===== config.mk =====
export PLATFORM = asap7
export DESIGN_NAME = mac_acc64
export DESIGN_NICKNAME = d
export VERILOG_FILES = /design/src/rtl/mac_acc64.sv
export SDC_FILE = /design/constraint.sdc
export NUM_CORES = 1
export LEC_CHECK = 0
export BUFFER_PORTS_ARGS = -buffer_cell BUFx2_ASAP7_75t_R
export CORE_MARGIN = 1
export CORE_UTILIZATION = 35
export CORNER = WC
export CTS_CLUSTER_DIAMETER = 15
export DETAILED_ROUTE_END_ITERATION = 8
export GPL_TIMING_DRIVEN = 0
export HOLD_SLACK_MARGIN = 12.0
export PLACE_DENSITY_LB_ADDON = 0.15
export SLEW_MARGIN = 20
export SYNTH_ARGS = -nofsm -noshare
export SYNTH_HDL_FRONTEND = slang
export SYNTH_SLANG_ARGS = --single-unit
export TNS_END_PERCENT = 30

===== constraint.sdc =====
# times in ps, capacitances in fF
create_clock -name i_clk -period 920 [get_ports i_clk]
set_input_delay 92 -clock i_clk [delete_from_list [all_inputs] [get_ports i_clk]]
set_output_delay 92 -clock i_clk [all_outputs]
set_load 1 [all_outputs]

===== src/rtl/mac_acc64.sv =====
// Streaming 32x32 multiply-accumulate front end with 64-bit group accumulator.
// The multiplier is external; a tag pipe tracks which returning products belong to a group.
module mac_acc64 #(
  parameter int unsigned MULT_LAT = 2
) (
  input  logic        i_clk,
  input  logic        i_rstn,
  input  logic        i_valid,
  output logic        o_ready,
  input  logic        i_multa_ns,
  input  logic        i_multb_ns,
  input  logic [31:0] i_multa,
  input  logic [31:0] i_multb,
  input  logic        i_last,
  output logic        o_multa_ns,
  output logic        o_multb_ns,
  output logic [31:0] o_multa,
  output logic [31:0] o_multb,
  input  logic [63:0] i_product,
  output logic        o_res_valid,
  input  logic        i_res_ready,
  output logic [63:0] o_res,
  output logic        o_ovf
);

  typedef enum logic [1:0] {StAcc, StDrain, StHold} state_e;

  typedef struct packed {
    logic vld;
    logic last;
    logic sgn;
  } tag_t;

  state_e      state_q;
  logic        ready_q, res_valid_q;
  tag_t        tag_q [MULT_LAT];
  tag_t        tag_in, tag_out;
  logic [63:0] acc_q, acc_d;
  logic        ovf_q, ovf_d;
  logic        first_q, first_d;
  logic        accept;
  logic [64:0] sum;
  logic        carry, sovf;

  assign o_multa_ns = i_multa_ns;
  assign o_multb_ns = i_multb_ns;
  assign o_multa    = i_multa;
  assign o_multb    = i_multb;

  assign accept  = i_valid & ready_q;
  assign tag_in  = '{vld: accept, last: i_last & accept, sgn: i_multa_ns | i_multb_ns};
  assign tag_out = tag_q[MULT_LAT-1];

  always_ff @(posedge i_clk or negedge i_rstn) begin
    if (!i_rstn) begin
      for (int i = 0; i < int'(MULT_LAT); i++) tag_q[i] <= '0;
    end else begin
      tag_q[0] <= tag_in;
      for (int i = 1; i < int'(MULT_LAT); i++) tag_q[i] <= tag_q[i-1];
    end
  end

  assign sum   = {1'b0, acc_q} + {1'b0, i_product};
  assign carry = sum[64];
  // Signed overflow: operands share a sign that the result does not.
  assign sovf  = (acc_q[63] == i_product[63]) && (sum[63] != acc_q[63]);

  always_comb begin
    acc_d   = acc_q;
    ovf_d   = ovf_q;
    first_d = first_q;
    if (state_q == StHold && i_res_ready) begin
      acc_d   = '0;
      ovf_d   = 1'b0;
      first_d = 1'b1;
    end else if (tag_out.vld) begin
      if (first_q) begin
        acc_d   = i_product;
        first_d = 1'b0;
      end else begin
        acc_d = sum[63:0];
        ovf_d = ovf_q | (tag_out.sgn ? sovf : carry);
      end
    end
  end

  always_ff @(posedge i_clk or negedge i_rstn) begin
    if (!i_rstn) begin
      acc_q   <= '0;
      ovf_q   <= 1'b0;
      first_q <= 1'b1;
    end else begin
      acc_q   <= acc_d;
      ovf_q   <= ovf_d;
      first_q <= first_d;
    end
  end

  always_ff @(posedge i_clk or negedge i_rstn) begin
    if (!i_rstn) begin
      state_q     <= StAcc;
      ready_q     <= 1'b1;
      res_valid_q <= 1'b0;
    end else begin
      unique case (state_q)
        StAcc: begin
          if (accept && i_last) begin
            state_q <= StDrain;
            ready_q <= 1'b0;
          end
        end
        StDrain: begin
          if (tag_out.vld && tag_out.last) begin
            state_q     <= StHold;
            res_valid_q <= 1'b1;
          end
        end
        StHold: begin
          if (i_res_ready) begin
            state_q     <= StAcc;
            ready_q     <= 1'b1;
            res_valid_q <= 1'b0;
          end
        end
        default: begin
          state_q     <= StAcc;
          ready_q     <= 1'b1;
          res_valid_q <= 1'b0;
        end
      endcase
    end
  end

  assign o_ready     = ready_q;
  assign o_res_valid = res_valid_q;
  assign o_res       = acc_q;
  assign o_ovf       = ovf_q;

endmodule

==> metrics.cfg, run 1 <==
[clocking]
clk_latency_ps=85
cts_setup_buffers=0
cts_tree=done
cts_sinks=76
cts_buffers=9
cts_resized=0
cts.path.max_buffers=2
clkTransAtPathRegs_ps=28
hold_buffers=1
cts_root_buffer=BUFx8
ctsHtreeMaxLevel=3

[sta]
period_needed_ps=812.8
drv_slew=0
rsz0062_at_grt=false
skew_ps=5.496
tns_ps=0
fin_crit_sh_pct=88.34
hold_violations=0
maxSlewHeadroom_pct=45.79
max_freq_mhz=1230
setup_viol=0
tightestPinTransition_ps=173.5

[drt]
avgViaCountPerCell=8.284
vias=15880
routed_wl_mm=5.644
wire_per_inst_um=2.944
drt_iter0_drc=444
dr.pass1.iters=4
remaining_drc_errors=0
antenna_left=0

[finish]
drive_above_1_share_pct=44.68
final_cells=1917
diodes=0
areaGrowthSynthToFinish_pct=14.85
design_area_um2=191.4
nNetsFinal=1888

[placement]
gp_congestion=0.6084
dpl.hpwl_mm=4.489
postPlaceCellArea_um2=189.2
numPortBuffers=191
place_inst=1900

[floorplan]
fp.dieW_um=23.82
die-area_um2=567.4
core_area_um2=470.1
ios=268
chipHeight_um=23.82
rows=80
initial_core_util_pct=35.46

[logic_synthesis]
avgSynthCellArea_um2=0.1132
yosysSeqAreaShare_pct=17.29
ys_warn_count=1
synth_common_cells=AND2x2 (167), INVx1 (142), AO21x1 (135), BUFx2 (125), AND3x1 (100)
yosysTopAreaCell=DFFASRHQNx1
ys_ff_latch=76
ys.flop_type=DFFASRHQNx1
yosys-top-cells-area=DFFASRHQNx1 (17%), AND2x2 (8.8%), AO21x1 (7.1%), XNOR2x2 (6.3%), BUFx2 (5.5%)
yosys.cell_types.count=49
synth_most_common_cell=AND2x2
syn_inst=1472
synth_top_area_share_pct=17.29
syn-cell-area_um2=166.7
synthArstFlopShare_pct=100.0

[flow_run]
maxCapViolCount=0

[worst_setup_path]
critPathKind=reg2reg
crit_chain=INVx1 -> AND2x2 -> FAx1 -> INVx1 -> MAJx2 -> OA211x2 -> OA21x2 -> OA211x2 -> OR3x1 -> AO21x1 -> AO21x1 -> XNOR2x2 -> AND4x1 -> OR3x1
crit_slowest_cell=DFFASRHQNx1
required_ps=978
endpoint_kind=flop
cp_top_family=compound AO/OA/AOI/OAI gates
slowest_delay_ps=98
critPathMaxFanout=7
path_buf_inv=2
worst-endpoint-arrival_ps=871
cp-start-kind=flop

[grt]
grt-ovfl-total=0
first_global_vias=13650
grt_max_degree=35
grt_usage_pct=11.57
grt_pass1_wl_mm=7.990

[pwr]
p_per_area_nw_per_um2=5332
ir_worst_vdd_mv=1.822
p_leak_nw=1999

[hold_path]
hold_path_class=in2async

[status]
status=completed

path summary, 6_finish.rpt:
kind,endpoint,from,slack (ps),cells after the start
setup / recovery,o_res[62]$_DFFE_PN0P_,o_res[0]$_DFFE_PN0P_,107,14
hold / removal,o_res[23]$_DFFE_PN0P_,i_rstn,29,2
max in group asynchronous,o_ready$_DFFE_PN1P_,i_rstn,727,4
min in group i_clk,tag_q[5]$_DFF_PN0_,i_valid,37,2
hold reg to reg,tag_out[1]$_DFF_PN0_,tag_q[4]$_DFF_PN0_,64,1
setup reg to reg,o_res[62]$_DFFE_PN0P_,o_res[0]$_DFFE_PN0P_,107,14
registers in the layout, summed over array words and instances, names as in the netlist:
register	cells
first_q	1
tag_q	3
o_ovf	1
o_ready	1
state_q	2
o_res_valid	1
tag_out	3
o_res	64
per-layer routing:
| layer | part of all wire [%] | vias up | wire [um] | global-route usage [%] |
|---|---|---|---|---|
| M7 | 0 | - | 0 | 0 |
| M6 | 0 | 0 | 0 | 0 |
| M5 | 4.9 | 0 | 274 | 3.671 |
| M4 | 9.9 | 204 | 556 | 3.479 |
| M3 | 46 | 1064 | 2610 | 22.56 |
| M2 | 39 | 8874 | 2202 | 26.85 |
| M1 | - | 5739 | - | - |
cells by family after synthesis:
group / after synthesis / share of synthesized area (%)
buf+inv: 284 / 10.11
compound gates: 505 / 36.16
fa+ha+maj: 28 / 2.248
xor+xnor: 69 / 6.666
other cells: 1 / 0.02624
simple gates: 509 / 27.50
flops: 76 / 17.29
per-stage QoR:
stage	utilization (%)	setup slack, ps	total power (W)	hold WS, ps
after floorplan	-	187.5	0.0008029	49.16
after global placement	40.11	115.7	0.0009464	67.88
after detailed placement	40.25	113.5	0.0009514	67.86
after CTS	40.72	108.7	0.001018	24.98
after global routing	40.72	80.54	0.001062	23.61
final	40.72	107.2	0.001021	28.95
power breakdown:
part / internal [W] / leakage [nW] / total (W) / switching, W
clock network: 0.0000292 / 38.1 / 0.0000632 / 0.0000339
registers: 0.000125 / 180 / 0.000169 / 0.0000435
logic: 0.000396 / 1780 / 0.000789 / 0.000391
total: 0.000550 / 2000 / 0.00102 / 0.000468
cell type report:
type,count,area [um2]
clock inverters,6,0.4811
multi-input cells,1111,121.0
plain buffers,129,9.725
well taps,160,4.666
clock buffers,10,1.648
tie cells,76,3.324
flip-flops and latches,76,28.81
repair buffers,194,14.68
inverters,155,7.130
fillers,2583,278.6
cells in the final DEF, fill, tap and decap left out, types with 12 or more instances in the layout:
| cell type | n |
|---|---|
| AO22x1 | 55 |
| AND2x2 | 167 |
| AND4x1 | 28 |
| OA211x2 | 52 |
| AND3x1 | 100 |
| INVx1 | 142 |
| XNOR2x2 | 65 |
| AO32x1 | 40 |
| OR2x2 | 32 |
| AOI21x1 | 35 |
| AO21x1 | 135 |
| NAND2x1 | 87 |
| OA21x2 | 57 |
| NOR2x1 | 20 |
| OR3x1 | 53 |
| DFFASRHQNx1 | 76 |
| AO221x1 | 45 |
| MAJx2 | 27 |
| AOI211x1 | 12 |
| TIEHIx1 | 76 |
| BUFx2 | 317 |
| OAI21x1 | 28 |
Power figures use the tool's default switching activity.
==> run 2: changes to the inputs <==
--- a/config.mk
+++ b/config.mk
@@ -14,6 +14,7 @@
 export GPL_TIMING_DRIVEN = 0
 export HOLD_SLACK_MARGIN = 12.0
 export PLACE_DENSITY_LB_ADDON = 0.15
+export RECOVER_POWER = 100
 export SLEW_MARGIN = 20
 export SYNTH_ARGS = -nofsm -noshare
 export SYNTH_HDL_FRONTEND = slang
==> metrics.cfg, run 2 (synthesis gave the netlist of run 1 again) <==
[sta]
setup_viol=0  ; unchanged
period_needed_ps=811.9  ; -0.8620 ps
fin_crit_sh_pct=88.25  ; -0.094 points
maxSlewHeadroom_pct=18.60  ; -27 points
tightestPinTransition_ps=260.5  ; +87.03 ps
drv_slew=0  ; unchanged
hold_violations=0  ; unchanged
tns_ps=0  ; unchanged
rsz0062_at_grt=false
max_freq_mhz=1232  ; +0.11%
skew_ps=5.328  ; -0.1684 ps

[finish]
largest_reg_flops=64  ; unchanged
final_common_cell=BUFx2
final_cell_mix=BUFx2 (324), AND2x2 (167), INVx1 (151), AO21x1 (138), AND3x1 (100)
nNetsFinal=1888  ; unchanged
diodes=0  ; unchanged
areaGrowthSynthToFinish_pct=14.21
design_area_um2=190.3  ; -0.56%
drive_above_1_share_pct=43.94  ; -0.74 points

[floorplan]
core_area_um2=470.1  ; unchanged
chipHeight_um=23.82  ; unchanged
die-area_um2=567.4  ; unchanged
fp.dieW_um=23.82  ; unchanged
initial_core_util_pct=35.46  ; unchanged
rows=80  ; unchanged
ios=268  ; unchanged

[drt]
dr_wl_m3_mm=2.605  ; -0.19%
antenna_left=0  ; unchanged
wl_m2_mm=2.204  ; about the same
vias=15800  ; -0.50%
avgViaCountPerCell=8.243  ; -0.50%
wire_per_inst_um=2.944  ; about the same
routed_wl_mm=5.643  ; about the same
dr.pass1.iters=6  ; +2
routed-wl-m4_um=558  ; +0.36%
remaining_drc_errors=0  ; unchanged
drt_iter0_drc=487  ; +9.7%

[grt]
grt_usage_pct=11.57  ; unchanged
gr-usage-m3_pct=22.56  ; unchanged
busiest_layer=M2
first_global_vias=13650  ; unchanged
grt_pass1_wl_mm=7.990  ; unchanged
use_m2_pct=26.85  ; unchanged
grt_max_degree=35  ; unchanged
grt-ovfl-total=0  ; unchanged
m4_usage_pct=3.479  ; unchanged

[clocking]
cts_buffers=9  ; unchanged
ctsHtreeMaxLevel=3  ; unchanged
cts_sinks=76  ; unchanged
cts_resized=0  ; unchanged
cts_setup_buffers=0  ; unchanged
clk_latency_ps=85  ; about the same
cts.path.max_buffers=2  ; unchanged
cts_tree=done
cts_root_buffer=BUFx8
clkTransAtPathRegs_ps=26  ; about the same

[status]
status=completed

[worst_setup_path]
critPathMaxFanout=7  ; unchanged
required_ps=978  ; about the same
worst-endpoint-arrival_ps=870  ; about the same
cp-start-kind=flop
critPathKind=reg2reg
endpoint_kind=flop

[pwr]
total_power_w=0.001014  ; -0.65%
ir_worst_vdd_mv=1.818  ; -0.22%
p_per_area_nw_per_um2=5327  ; about the same
p_leak_nw=1970  ; -1.5%

[hold_path]
hold_path_class=in2reg

[placement]
dpl.hpwl_mm=4.489  ; unchanged
numPortBuffers=191  ; unchanged
postPlaceCellArea_um2=189.2  ; unchanged
gp_congestion=0.6084  ; unchanged

[flow_run]
maxCapViolCount=0  ; unchanged

-- run 2: final cells by class --
cell class / instances / area (um2)
Tap cell: 160 / 4.666
Inverter: 155 / 6.969
Timing Repair Buffer: 194 / 14.14
Clock buffer: 10 / 1.648
Tie cell: 76 / 3.324
Multi-Input combinational cell: 1111 / 120.9
Fill cell: 2597 / 279.7
Clock inverter: 6 / 0.4811
Sequential cell: 76 / 28.81
Buffer: 129 / 9.404
-- run 2: timing repair --
item                                    CTS  global route
hold endpoints to repair                 14             0
hold buffers                              1             0
endpoints found under the setup margin    0             0
-- run 2: final timing paths --
check,cells past startpoint,slack (ps),endpoint,start
setup / recovery,14,108,o_res[62]$_DFFE_PN0P_,o_res[0]$_DFFE_PN0P_
hold / removal,2,37,tag_q[5]$_DFF_PN0_,i_valid
setup reg to reg,14,108,o_res[62]$_DFFE_PN0P_,o_res[0]$_DFFE_PN0P_
hold reg to reg,1,64,tag_out[1]$_DFF_PN0_,tag_q[4]$_DFF_PN0_
max in group asynchronous,4,462,o_ready$_DFFE_PN1P_,i_rstn
min in group asynchronous,2,41,o_res[23]$_DFFE_PN0P_,i_rstn
-- run 2: per-stage QoR --
stage          hold slack [ps]  util (%)  std cells  setup WS, ps
2_1_floorplan            49.16         -       1547         187.5
3_3_place_gp             67.88     40.11       1898         115.7
3_5_place_dp             67.86     40.25       1900         113.5
4_1_cts                  24.98     40.72       1917         108.7
5_1_grt                  29.86     40.49       1917         80.54
6_report                 37.33     40.49       1917         108.1
-- run 2: routing by layer --
| metal | share of wire (%) | vias to the layer above |
|---|---|---|
| M5 | 4.9 | 0 |
| M3 | 46 | 1008 |
| M1 | - | 5739 |
| M7 | 0 | - |
| M2 | 39 | 8853 |
| M6 | 0 | 0 |
| M4 | 9.9 | 201 |
-- run 2: critical path, stage by stage, from the launching register on --
cell         delay (ps)
DFFASRHQNx1          98
INVx1                28
AND2x2               39
FAx1                 49
INVx1                47
MAJx2                56
OA211x2              53
OA21x2               46
OA211x2              59
OR3x1                84
AO21x1               54
AO21x1               48
XNOR2x2              50
AND4x1               44
OR3x1                26
-- run 2: report_power, final --
group          switching, W  leakage, nW  internal, W
clock network     0.0000344         38.1    0.0000292
registers         0.0000420          180     0.000125
logic              0.000390         1750     0.000391
